`config.mk`:
```
export PLATFORM = ihp-sg13g2
export DESIGN_NAME = io_hex_display_ctrl_flat
export DESIGN_NICKNAME = d
export VERILOG_FILES = /design/src/rtl/io_hex_display_ctrl_pkg.sv /design/src/rtl/io_hex_display_ctrl_if.sv /design/src/rtl/io_hex_display_ctrl_seg7_decoder.sv /design/src/rtl/io_hex_display_ctrl.sv /design/src/flat_wrapper.sv
export SDC_FILE = /design/constraint.sdc
export NUM_CORES = 1
export LEC_CHECK = 0
export ABC_AREA = 1
export ABC_CLOCK_PERIOD_IN_PS = 900
export BUFFER_PORTS_ARGS = -buffer_cell sg13g2_buf_2
export CAP_MARGIN = 30
export CORE_MARGIN = 20
export CORE_UTILIZATION = 29
export CTS_BUF_LIST = sg13g2_buf_8
export DETAILED_ROUTE_END_ITERATION = 10
export PLACE_DENSITY_LB_ADDON = 0.05
export SLEW_MARGIN = 20
export SYNTH_ARGS = -nofsm -noshare
export SYNTH_HDL_FRONTEND = slang
export SYNTH_HIERARCHICAL = 1
export SYNTH_SLANG_ARGS = --single-unit
```
`constraint.sdc`:
```
create_clock -name clock -period 0.9 [get_ports clock]
set_input_delay 0.09 -clock clock [delete_from_list [all_inputs] [get_ports clock]]
set_output_delay 0.09 -clock clock [all_outputs]
set_load 0.01 [all_outputs]
```
`src/rtl/io_hex_display_ctrl_pkg.sv`:
```
// Shared types for the HEX display sequencer: FSM states, special segment patterns
// and the 0-9 active-low seven-segment table.
package io_hex_display_ctrl_pkg;

  typedef enum logic [1:0] {
    S_IDLE  = 2'd0,
    S_LOAD  = 2'd1,
    S_SHIFT = 2'd2,
    S_STORE = 2'd3
  } state_e;

  localparam logic [6:0] SEG_BLANK = 7'h7F;
  localparam logic [6:0] SEG_DASH  = 7'h3F;

  // Segment order {g,f,e,d,c,b,a}; a cleared bit lights the segment.
  function automatic logic [6:0] seg_lookup(input logic [3:0] digit);
    case (digit)
      4'd0:    return 7'h40;
      4'd1:    return 7'h79;
      4'd2:    return 7'h24;
      4'd3:    return 7'h30;
      4'd4:    return 7'h19;
      4'd5:    return 7'h12;
      4'd6:    return 7'h02;
      4'd7:    return 7'h78;
      4'd8:    return 7'h00;
      4'd9:    return 7'h10;
      default: return SEG_BLANK;
    endcase
  endfunction

endpackage

```
`src/rtl/io_hex_display_ctrl_if.sv`:
```
// Port bundle between the CPU output-port block and the HEX display sequencer.
// No handshake: channel values are level inputs, hex outputs are registered levels.
interface io_hex_display_ctrl_if;

  logic [31:0] chan0_in;
  logic [31:0] chan1_in;
  logic [31:0] chan2_in;
  logic [6:0]  hex0;
  logic [6:0]  hex1;
  logic [6:0]  hex2;
  logic [6:0]  hex3;
  logic [6:0]  hex4;
  logic [6:0]  hex5;
  logic        busy;
  logic        frame_done;

  modport master (
    output chan0_in, chan1_in, chan2_in,
    input  hex0, hex1, hex2, hex3, hex4, hex5, busy, frame_done
  );

  modport slave (
    input  chan0_in, chan1_in, chan2_in,
    output hex0, hex1, hex2, hex3, hex4, hex5, busy, frame_done
  );

endinterface

```
`src/rtl/io_hex_display_ctrl_seg7_decoder.sv`:
```
// BCD digit to active-low seven-segment pattern; purely combinational, zero latency.
// Codes 10-15 never reach the displays and map to blank.
module seg7_decoder
  import io_hex_display_ctrl_pkg::*;
(
  input  logic [3:0] digit,
  output logic [6:0] seg
);

  assign seg = seg_lookup(digit);

endmodule

```
`src/rtl/io_hex_display_ctrl.sv`:
```
// Round-robins three channels through one double-dabble engine; a pair updates BIN_W+2
// cycles after its LOAD, no backpressure. HEX_LEAD_BLANK_EN blanks a leading zero tens digit.
module io_hex_display_ctrl
  import io_hex_display_ctrl_pkg::*;
#(
  parameter int MAX_VAL     = 99,
  parameter int BIN_W       = 7,
  parameter int IDLE_CYCLES = 0
) (
  input logic                  clock,
  input logic                  resetn,
  io_hex_display_ctrl_if.slave bus
);

  localparam int SCR_W = BIN_W + 8;
  localparam int CNT_W = $clog2(IDLE_CYCLES + BIN_W + 1);

  if (2 ** BIN_W <= MAX_VAL) begin : g_bin_w_check
    $error("BIN_W cannot represent MAX_VAL");
  end

  state_e           state_q, state_d;
  logic [1:0]       ch_q, ch_d;
  logic [CNT_W-1:0] cnt_q, cnt_d;
  logic [SCR_W-1:0] scr_q, scr_d, scr_adj;
  logic             ovf_q, ovf_d;
  logic             store_en, frame_set, frame_done_q;
  logic [31:0]      chan_sel;
  logic [6:0]       hex_q [6];
  logic [3:0]       tens_dig, units_dig;
  logic [6:0]       tens_seg, units_seg, tens_out, units_out;

  always_comb begin
    case (ch_q)
      2'd0:    chan_sel = bus.chan0_in;
      2'd1:    chan_sel = bus.chan1_in;
      default: chan_sel = bus.chan2_in;
    endcase
  end

  // Double-dabble add-3 correction, applied before every left shift.
  always_comb begin
    scr_adj = scr_q;
    if (scr_q[BIN_W+3 -: 4] >= 4'd5) scr_adj[BIN_W+3 -: 4] = scr_q[BIN_W+3 -: 4] + 4'd3;
    if (scr_q[BIN_W+7 -: 4] >= 4'd5) scr_adj[BIN_W+7 -: 4] = scr_q[BIN_W+7 -: 4] + 4'd3;
  end

  always_comb begin
    state_d   = state_q;
    ch_d      = ch_q;
    cnt_d     = cnt_q;
    scr_d     = scr_q;
    ovf_d     = ovf_q;
    store_en  = 1'b0;
    frame_set = 1'b0;
    case (state_q)
      S_IDLE: begin
        if (cnt_q == CNT_W'(IDLE_CYCLES)) begin
          state_d = S_LOAD;
          cnt_d   = '0;
        end else begin
          cnt_d = cnt_q + CNT_W'(1);
        end
      end
      S_LOAD: begin
        ovf_d   = (chan_sel > 32'(MAX_VAL));
        scr_d   = {8'b0, chan_sel[BIN_W-1:0]};
        cnt_d   = '0;
        state_d = S_SHIFT;
      end
      S_SHIFT: begin
        scr_d = scr_adj << 1;
        if (cnt_q == CNT_W'(BIN_W - 1)) begin
          state_d = S_STORE;
          cnt_d   = '0;
        end else begin
          cnt_d = cnt_q + CNT_W'(1);
        end
      end
      S_STORE: begin
        store_en = 1'b1;
        if (ch_q == 2'd2) begin
          ch_d      = 2'd0;
          state_d   = S_IDLE;
          frame_set = 1'b1;
        end else begin
          ch_d    = ch_q + 2'd1;
          state_d = S_LOAD;
        end
      end
      default: state_d = S_IDLE;
    endcase
  end

  always_ff @(posedge clock or negedge resetn) begin
    if (!resetn) begin
      state_q      <= S_IDLE;
      ch_q         <= 2'd0;
      cnt_q        <= '0;
      scr_q        <= '0;
      ovf_q        <= 1'b0;
      frame_done_q <= 1'b0;
    end else begin
      state_q      <= state_d;
      ch_q         <= ch_d;
      cnt_q        <= cnt_d;
      scr_q        <= scr_d;
      ovf_q        <= ovf_d;
      frame_done_q <= frame_set;
    end
  end

  assign units_dig = scr_q[BIN_W+3 -: 4];
  assign tens_dig  = scr_q[BIN_W+7 -: 4];

  seg7_decoder u_tens  (.digit(tens_dig),  .seg(tens_seg));
  seg7_decoder u_units (.digit(units_dig), .seg(units_seg));

  always_comb begin
    units_out = ovf_q ? SEG_DASH : units_seg;
    tens_out  = tens_seg;
`ifdef HEX_LEAD_BLANK_EN
    if (tens_dig == 4'd0) tens_out = SEG_BLANK;
`endif
    if (ovf_q) tens_out = SEG_DASH;
  end

  // Only STORE touches the display registers, so an aborted conversion leaves no trace.
  always_ff @(posedge clock or negedge resetn) begin
    if (!resetn) begin
      for (int i = 0; i < 6; i++) hex_q[i] <= SEG_BLANK;
    end else if (store_en) begin
      case (ch_q)
        2'd0: begin
          hex_q[0] <= units_out;
          hex_q[1] <= tens_out;
        end
        2'd1: begin
          hex_q[2] <= units_out;
          hex_q[3] <= tens_out;
        end
        default: begin
          hex_q[4] <= units_out;
          hex_q[5] <= tens_out;
        end
      endcase
    end
  end

  assign bus.hex0       = hex_q[0];
  assign bus.hex1       = hex_q[1];
  assign bus.hex2       = hex_q[2];
  assign bus.hex3       = hex_q[3];
  assign bus.hex4       = hex_q[4];
  assign bus.hex5       = hex_q[5];
  assign bus.busy       = (state_q != S_IDLE);
  assign bus.frame_done = frame_done_q;

endmodule
```
`src/flat_wrapper.sv`:
```
// flat-port wrapper written by rule: the top's interface ports become plain ports
module io_hex_display_ctrl_flat import io_hex_display_ctrl_pkg::*;
#(
  parameter int MAX_VAL     = 99,
  parameter int BIN_W       = 7,
  parameter int IDLE_CYCLES = 0
)
  (clock, resetn, bus_chan0_in, bus_chan1_in, bus_chan2_in, bus_hex0, bus_hex1, bus_hex2, bus_hex3, bus_hex4, bus_hex5, bus_busy, bus_frame_done);
  io_hex_display_ctrl_if bus_i ();
  input logic clock;
  input logic resetn;
  input wire logic [$bits(bus_i.chan0_in)-1:0] bus_chan0_in;
  input wire logic [$bits(bus_i.chan1_in)-1:0] bus_chan1_in;
  input wire logic [$bits(bus_i.chan2_in)-1:0] bus_chan2_in;
  output wire logic [$bits(bus_i.hex0)-1:0] bus_hex0;
  output wire logic [$bits(bus_i.hex1)-1:0] bus_hex1;
  output wire logic [$bits(bus_i.hex2)-1:0] bus_hex2;
  output wire logic [$bits(bus_i.hex3)-1:0] bus_hex3;
  output wire logic [$bits(bus_i.hex4)-1:0] bus_hex4;
  output wire logic [$bits(bus_i.hex5)-1:0] bus_hex5;
  output wire logic [$bits(bus_i.busy)-1:0] bus_busy;
  output wire logic [$bits(bus_i.frame_done)-1:0] bus_frame_done;
  assign bus_i.chan0_in = bus_chan0_in;
  assign bus_i.chan1_in = bus_chan1_in;
  assign bus_i.chan2_in = bus_chan2_in;
  assign bus_hex0 = bus_i.hex0;
  assign bus_hex1 = bus_i.hex1;
  assign bus_hex2 = bus_i.hex2;
  assign bus_hex3 = bus_i.hex3;
  assign bus_hex4 = bus_i.hex4;
  assign bus_hex5 = bus_i.hex5;
  assign bus_busy = bus_i.busy;
  assign bus_frame_done = bus_i.frame_done;
  io_hex_display_ctrl #(.MAX_VAL(MAX_VAL), .BIN_W(BIN_W), .IDLE_CYCLES(IDLE_CYCLES)) u_core (.clock(clock), .resetn(resetn), .bus(bus_i));
endmodule
```
==> results.md, run 1 <==
* Unrepaired setup endpoints after global routing: yes
* Logic depth of the worst register-to-register path at 9
* Max capacitance violation total at 0
* Height of the chip at around 190 um
* Later-pin clock latency in the skew report at 0.23 ns
* First-pass GRT wire length at 28.04 mm
* Synthesized cell area at 6628 um2
* Yosys top cell area share at 48.78%
* H-tree levels at 4
* Kind of critical path: register to register
* TritonRoute pass-1 iters at 4
* Launching point of the worst reg2reg path: u_core/ch_q[0]
* Commonest non-fill, non-tap cell in the layout: sg13g2_buf_2
* Unique cell type count in the Yosys netlist at 24
* Highest attainable clock frequency at between 1000 and 1500 MHz
* Minimum clock period at around 0.94 ns
* Endpoint of the worst register-to-register path: u_core/ovf_q
* Fraction of layout cells with a size suffix above 1 at 42.71%
* Maximum number of pins on one net before global-route repair at 17
* Relative area change from synthesis to final layout at 51.11%
* CORE AREA at 22220 um2
* CP startpoint kind: register
* Drt via density at 4.945
* Io pins at 142
* Total cell area at the placement stage at 8809 um2
* Pin slew with the least headroom to its limit at 0.2400 ns
* Non-filler instance count after layout at roughly 780
* Peak supply drop at 50270 uV
* Floorplan die width at 191.2 um
* Nets at slightly below 900
* Top area cells in the synthesized netlist: sg13g2_dfrbpq_1 (49%), sg13g2_nand2_1 (12%), sg13g2_o21ai_1 (8.9%)
* Final hold violation count at 0
* # rows at 39
* CTS tree: done
* Number of antenna violations at the first check in global routing at 0
* Most frequent cells in the layout: sg13g2_buf_2 (173), sg13g2_inv_1 (83), sg13g2_buf_1 (74)
* Launching element of the worst setup path: u_core/ch_q[0]
* Clk buf depth at 2
* Root Driver: sg13g2_buf_8
* CP Capture Point: u_core/ovf_q
* Finished Cell Area at 10020 um2
* Clock input transition at the sequential cells of the worst setup and hold paths at around 0.030 ns
* Final worst hold slack at 0.1661 ns
* Worst path arrival time at around 1.0 ns
* Total global routing track utilization at 6.925%
* Static leakage at 819.3 nW
* Total number of clock tree sinks at 66
* Pwr Density at 655.4 nW/um2
* Detailed-placement wirelength estimate at 15.25 mm
* Iteration-0 DRC count of the detailed router at 133
* Required time worst endpoint at 1.00 ns
* Number of tap cells added at floorplan at 0
* Average wire per cell in the routed design at 24.03 um
* Remaining global-route overflow at 0
* Antenna Nets Post-Route at 0
* Hold_buf cts at 0
* Flops & latches, synth at 66
* Antenna diode count at 0
* Effective utilization at floorplan at 29.83%
* Post-route worst setup slack at -0.04212 ns
* Max-fanout violation count at 1
* Critical path endpoint category: register
* Type of the most critical hold path: input pin to asynchronous set/reset pin
* Mean Syn Cell Area at 13.44 um2
* Rel. slew slack at 90.43%
* Sequential cell area fraction in the yosys report at approximately half
* Net Count, Synth at about 600
* Max FO, Critical Path at 4
* Total clock buffers created by CTS at 17
* Violations in the final reports: fanout limit, setup timing
* Placed cell count at 730
* Pins over their slew limit at 0
* Wire length after detailed routing at 18.79 mm
* Number of warnings printed during yosys synthesis at 6
* Vias post-DR at 3867
* Vias in the first global route at ~4100
* Die footprint at 36550 um2
* Final setup violation count at 21
* Reg2reg setup slack at -0.04 ns
* Largest area contributor in the synthesized netlist: sg13g2_dfrbpq_1
* Final Skew at 0.007112 ns
* Placer congestion estimate at 0.5937
* Number of remaining DRC errors at 0
* PortBufs at 141
* Post-Syn Instances at 493
* Status: finished with violations
* Final period util at 104.7%
worst min-delay path by stage:
stage / from / to / slack, ns / cells after the start
after CTS: resetn / u_core/bus.hex5[6] / 0.16 / 2
after detailed placement: u_core/bus.hex4[1] / u_core/bus.hex4[1] / 0.29 / 2
after floorplan: resetn / u_core/bus.frame_done / 0.19 / 0
after global placement: u_core/scr_q[0] / u_core/scr_q[0] / 0.28 / 2
after global routing: resetn / u_core/bus.hex1[0] / 0.16 / 2
final: resetn / u_core/bus.hex1[0] / 0.17 / 2
stage by stage:
| step | utilization, % | power (mW) | setup slack, ns | setup TNS (ns) |
|---|---|---|---|---|
| 2_1_floorplan | - | 4.020 | 0.02298 | 0 |
| 3_3_place_gp | 39.65 | 4.235 | -0.1022 | -1.310 |
| 3_5_place_dp | 39.65 | 4.240 | -0.1214 | -2.507 |
| 4_1_cts | 42.31 | 6.608 | -0.02637 | -0.09188 |
| 5_1_grt | 45.08 | 6.768 | -0.1067 | -2.967 |
| 6_report | 45.08 | 6.564 | -0.04212 | -0.3217 |
cells in the mapped netlist:
library cell / number
sg13g2_nand2_1: 113
sg13g2_inv_1: 76
sg13g2_dfrbpq_1: 66
sg13g2_nor2_1: 65
sg13g2_o21ai_1: 65
sg13g2_nand3_1: 20
sg13g2_nand2_2: 14
sg13g2_nor2b_1: 10
sg13g2_nor3_1: 9
sg13g2_a21oi_1: 7
sg13g2_inv_2: 7
sg13g2_nor2_2: 7
sg13g2_a22oi_1: 6
sg13g2_nand2b_1: 6
sg13g2_buf_2: 4
sg13g2_buf_4: 4
sg13g2_buf_1: 3
sg13g2_a21o_1: 2
sg13g2_buf_8: 2
sg13g2_xnor2_1: 2
sg13g2_xor2_1: 2
sg13g2_a221oi_1: 1
sg13g2_inv_4: 1
sg13g2_nand4_1: 1
sequential cells by signal, indices dropped and copies added, names as in the netlist:
name and count:
u_core/bus.hex4 7, u_core/bus.hex2 7, u_core/ovf_q 1, u_core/bus.hex5 7, u_core/bus.hex1 7, u_core/scr_q 15
u_core/bus.hex0 7, u_core/bus.hex3 7, u_core/state_q 2, u_core/cnt_q 3, u_core/bus.frame_done 1, u_core/ch_q 2
timing repair:
action | in CTS | in global routing
cloned | 0 | 0
pin swaps | 16 | 48
gates resized for setup | 35 | 89
endpoints found under the setup margin | 55 | 59
setup buffers | 1 | 25
per-layer routing:
layer   global-route usage [%]  part of all wire (%)  routed length (um)  up-vias
Metal1                       -                     -                   -     2153
Metal3                   9.724                    38                7156       47
Metal5                       0                     0                   0        -
Metal4                 0.09858                   1.5                 279        0
Metal2                   18.99                    60               11360     1667
area by class of cell:
class                   count  area (um2)
clock buffers              17       401.0
clock inverters            14       76.20
fillers                  1429       12200
inverters                  84       491.7
flip-flops and latches     66        3251
multi-input cells         330        3045
repair buffers            271        2751
kinds of logic after synthesis:
logic type | count (synthesis) | share of synthesized area (%)
and+or+nand+nor | 245 | 29.26
buffers and inverters | 97 | 9.636
AOI/OAI and AO/OA | 81 | 11.44
DFF | 66 | 48.78
xor gates and xnor gates | 4 | 0.8760
report_power, final:
group	internal [mW]	switching [mW]	total (mW)
clock network	1.42	0.923	2.34
registers	3.91	0.00680	3.92
logic	0.177	0.123	0.300
total	5.51	1.05	6.56
critical path, cell delays in order (launching register included):
cell,delay [ns]
sg13g2_dfrbpq_2,0.21
sg13g2_buf_8,0.09
sg13g2_buf_8,0.07
sg13g2_nor2_1,0.06
sg13g2_nor2b_1,0.10
sg13g2_nand3_1,0.09
sg13g2_nand2_1,0.05
sg13g2_nand2_1,0.05
sg13g2_nand2_1,0.04
sg13g2_a21oi_1,0.06
No activity file was read; power rests on OpenSTA's default activity.
==> run 2: changes to the inputs <==
ABC_CLOCK_PERIOD_IN_PS = 1130   (was 900)
clock period = 1.13 ns   (was 0.9 ns; I/O delays follow)
==> run 2 against run 1 <==
  * The flow finishes with violations (fanout limit)
  * Utilization shrank 6.2 points
  * Setup slack gained 0.12 ns
  * Non-clock buffer count shrank 90
  * Critical path depth shrank 2
  * Sequential cell count is the same
  * Global-route usage shrank 0.23 points
  * Sequential power shrank 20%
  * Design area shrank 14%
  * Critical path type unchanged
  * Critical endpoint is now u_core/bus.hex4[3]
  * Largest cell class unchanged
==> results.md, run 2 (same netlist as run 1, synthesis figures left out) <==
* Status: finished with violations (unchanged)
* Violations in the final reports: fanout limit (was fanout limit, setup timing)
* Critical path endpoint category: register (unchanged)
* Unrepaired setup endpoints after global routing: yes (unchanged)
* Pint at 4.373 mW (was 5.510 mW)
* H-tree levels at 4 (unchanged)
* Most frequent cells in the layout: sg13g2_buf_2 (150), sg13g2_nand2_1 (113), sg13g2_inv_1 (89) (was sg13g2_buf_2 (173), sg13g2_inv_1 (83), sg13g2_buf_1 (74))
* Final total negative setup slack at 0 ns (was -0.3217 ns)
* Max capacitance violation total at 0 (unchanged)
* Type of the most critical hold path: input pin to asynchronous set/reset pin (unchanged)
* Power share of the sequential group at 60.3% (was 59.7%)
* TritonRoute pass-1 iters at 4 (unchanged)
* Total number of clock tree sinks at 66 (unchanged)
* Fraction of layout cells with a size suffix above 1 at 30.35% (was 42.71%)
* Nets at 778 (was 868)
* Effective utilization at floorplan at 29.83% (unchanged)
* Number of tap cells added at floorplan at 0 (unchanged)
* Antenna Nets Post-Route at 0 (unchanged)
* Average wire per cell in the routed design at 25.64 um (was 24.03 um)
* Length of routed Metal3 wiring at 7.129 mm (was 7.156 mm)
* Height of the chip at 191.2 um (unchanged)
* Peak supply drop at 8263 uV (was 50270 uV)
* Iteration-0 DRC count of the detailed router at 165 (was 133)
* Sw Ratio at 15.51% (was 16.04%)
* Worst setup slack after placement at 0.05304 ns (was -0.1214 ns)
* Part of the total power dissipated in the clock network at 35.5% (was 35.7%)
* Max-fanout violation count at 1 (unchanged)
* Number of remaining DRC errors at 0 (unchanged)
* Total clock buffers created by CTS at 17 (unchanged)
* Later-pin clock latency in the skew report at 0.23 ns (about the same)
* Metal4 Wirelength at 410 um (was 279 um)
* Relative area change from synthesis to final layout at 30.47% (was 51.11%)
* Root Driver: sg13g2_buf_8 (unchanged)
* Placed cell count at 661 (was 730)
* Drt via density at 5.126 (was 4.945)
* Final hold violation count at 0 (unchanged)
* Remaining global-route overflow at 0 (unchanged)
* Clock input transition at the sequential cells of the worst setup and hold paths at 0.03 ns (about the same)
* Part of the power in combinational logic at 4.2% (was 4.6%)
* Io pins at 142 (unchanged)
* Worst path arrival time at 1.14 ns (was 1.04 ns)
* Commonest non-fill, non-tap cell in the layout: sg13g2_buf_2 (unchanged)
* Final period util at 92.73% (was 104.7%)
* Finished Cell Area at 8647 um2 (was 10020 um2)
* Vias in the first global route at 3762 (was 4054)
* Non-filler instance count after layout at 692 (was 782)
* Final Skew at 0.008933 ns (was 0.007112 ns)
* Clk buf depth at 2 (unchanged)
* PortBufs at 141 (unchanged)
* Final setup violation count at 0 (was 21)
* Required time worst endpoint at 1.22 ns (was 1.00 ns)
* Final Util at 38.92% (was 45.08%)
* Sum of internal, switching and leakage power at 5.177 mW (was 6.564 mW)
* Minimum clock period at 1.048 ns (was 0.9421 ns)
* First-pass GRT wire length at 26.65 mm (was 28.04 mm)
* CORE AREA at 22220 um2 (unchanged)
* Post-route worst setup slack at 0.08219 ns (was -0.04212 ns)
* Detailed-placement wirelength estimate at 14.90 mm (was 15.25 mm)
* Number of antenna violations at the first check in global routing at 0 (unchanged)
* Register name with the most flops: u_core/scr_q (unchanged)
* Rel. slew slack at 90.75% (was 90.43%)
* Max FO, Critical Path at 8 (was 4)
* Switching power at 803.1 uW (was 1.053 mW)
* CP startpoint kind: register (unchanged)
* Pin slew with the least headroom to its limit at 0.2320 ns (was 0.2400 ns)
* Die footprint at 36550 um2 (unchanged)
* Total global routing track utilization at 6.694% (was 6.925%)
* Pwr Density at 598.7 nW/um2 (was 655.4 nW/um2)
* Total cell area at the placement stage at 8148 um2 (was 8809 um2)
* Static leakage at 877.5 nW (was 819.3 nW)
* Routed length on Metal2 at 10.20 mm (was 11.36 mm)
* Final worst hold slack at 0.1630 ns (was 0.1661 ns)
* Number of flip-flops in the largest register at 15 (unchanged)
* Maximum number of pins on one net before global-route repair at 17 (unchanged)
* Highest attainable clock frequency at 954.4 MHz (was 1061 MHz)
* Vias post-DR at 3547 (was 3867)
* Pins over their slew limit at 0 (unchanged)
* CTS tree: done (unchanged)
* Kind of critical path: register to register (unchanged)
* Antenna diode count at 0 (unchanged)
* Placer congestion estimate at 0.5938 (was 0.5937)
* # rows at 39 (unchanged)
* Wire length after detailed routing at 17.74 mm (was 18.79 mm)
* Floorplan die width at 191.2 um (unchanged)
-- run 2: cell count changes in the layout (fill, tap and decap cells not counted), moves of 5 or more --
cell	previous run	this run
sg13g2_nand2_1	69	113
sg13g2_buf_8	36	23
sg13g2_nand2_2	58	14
sg13g2_inv_2	13	8
sg13g2_inv_1	83	89
sg13g2_dfrbpq_1	56	63
sg13g2_dfrbpq_2	10	3
sg13g2_nor2_1	45	61
sg13g2_nor2_2	27	11
sg13g2_buf_2	173	150
sg13g2_buf_1	74	25
-- run 2: area by class of cell --
cell class	instances	area [um2]
fill	1502	13570
multi-input combinational	330	2771
clock buffer	17	401.0
timing repair buffer	181	1684
inverter	84	477.2
sequential	66	3239
clock inverter	14	76.20
-- run 2: worst paths after layout --
check	start	end	slack, ns	cells past startpoint
worst max-delay path	u_core/scr_q[8]	u_core/bus.hex4[3]	0.08	7
worst min-delay path	resetn	u_core/bus.hex0[5]	0.16	1
worst max register to register	u_core/scr_q[8]	u_core/bus.hex4[3]	0.08	7
worst min register to register	u_core/bus.hex4[6]	u_core/bus.hex4[6]	0.30	2
max in group asynchronous	resetn	u_core/bus.hex1[5]	0.58	3
min in group clock	bus_chan0_in[0]	u_core/scr_q[0]	0.18	3
-- run 2: critical path: stages, from the launching register on --
cell and delay [ns]:
sg13g2_dfrbpq_1 0.28, sg13g2_xor2_1 0.15, sg13g2_nand2_1 0.08, sg13g2_nand2_1 0.05, sg13g2_nand2_1 0.05, sg13g2_nor2_1 0.18
sg13g2_nand2_2 0.09, sg13g2_o21ai_1 0.05
-- run 2: layer usage --
layer	track usage [%]	part of all wire, %	up-vias
Metal1	-	-	1971
Metal2	17.61	57	1534
Metal3	9.828	40	42
Metal4	0.2834	2.3	0
Metal5	0	0	-
-- run 2: what timing repair did --
| item | in CTS | in global routing |
|---|---|---|
| hold buffers | 0 | 0 |
| gates resized for setup | 0 | 8 |
| setup buffers | 0 | 0 |
| endpoints found under the setup margin | 0 | 13 |
-- run 2: power groups by stage --
stage	Sequential, mW	Clock [mW]	Combinational, mW
2_1_floorplan	3.15	0	0.0536
3_3_place_gp	3.15	0	0.216
3_5_place_dp	3.15	0	0.219
4_1_cts	3.12	1.88	0.220
5_1_grt	3.12	2.00	0.241
6_report	3.12	1.84	0.219
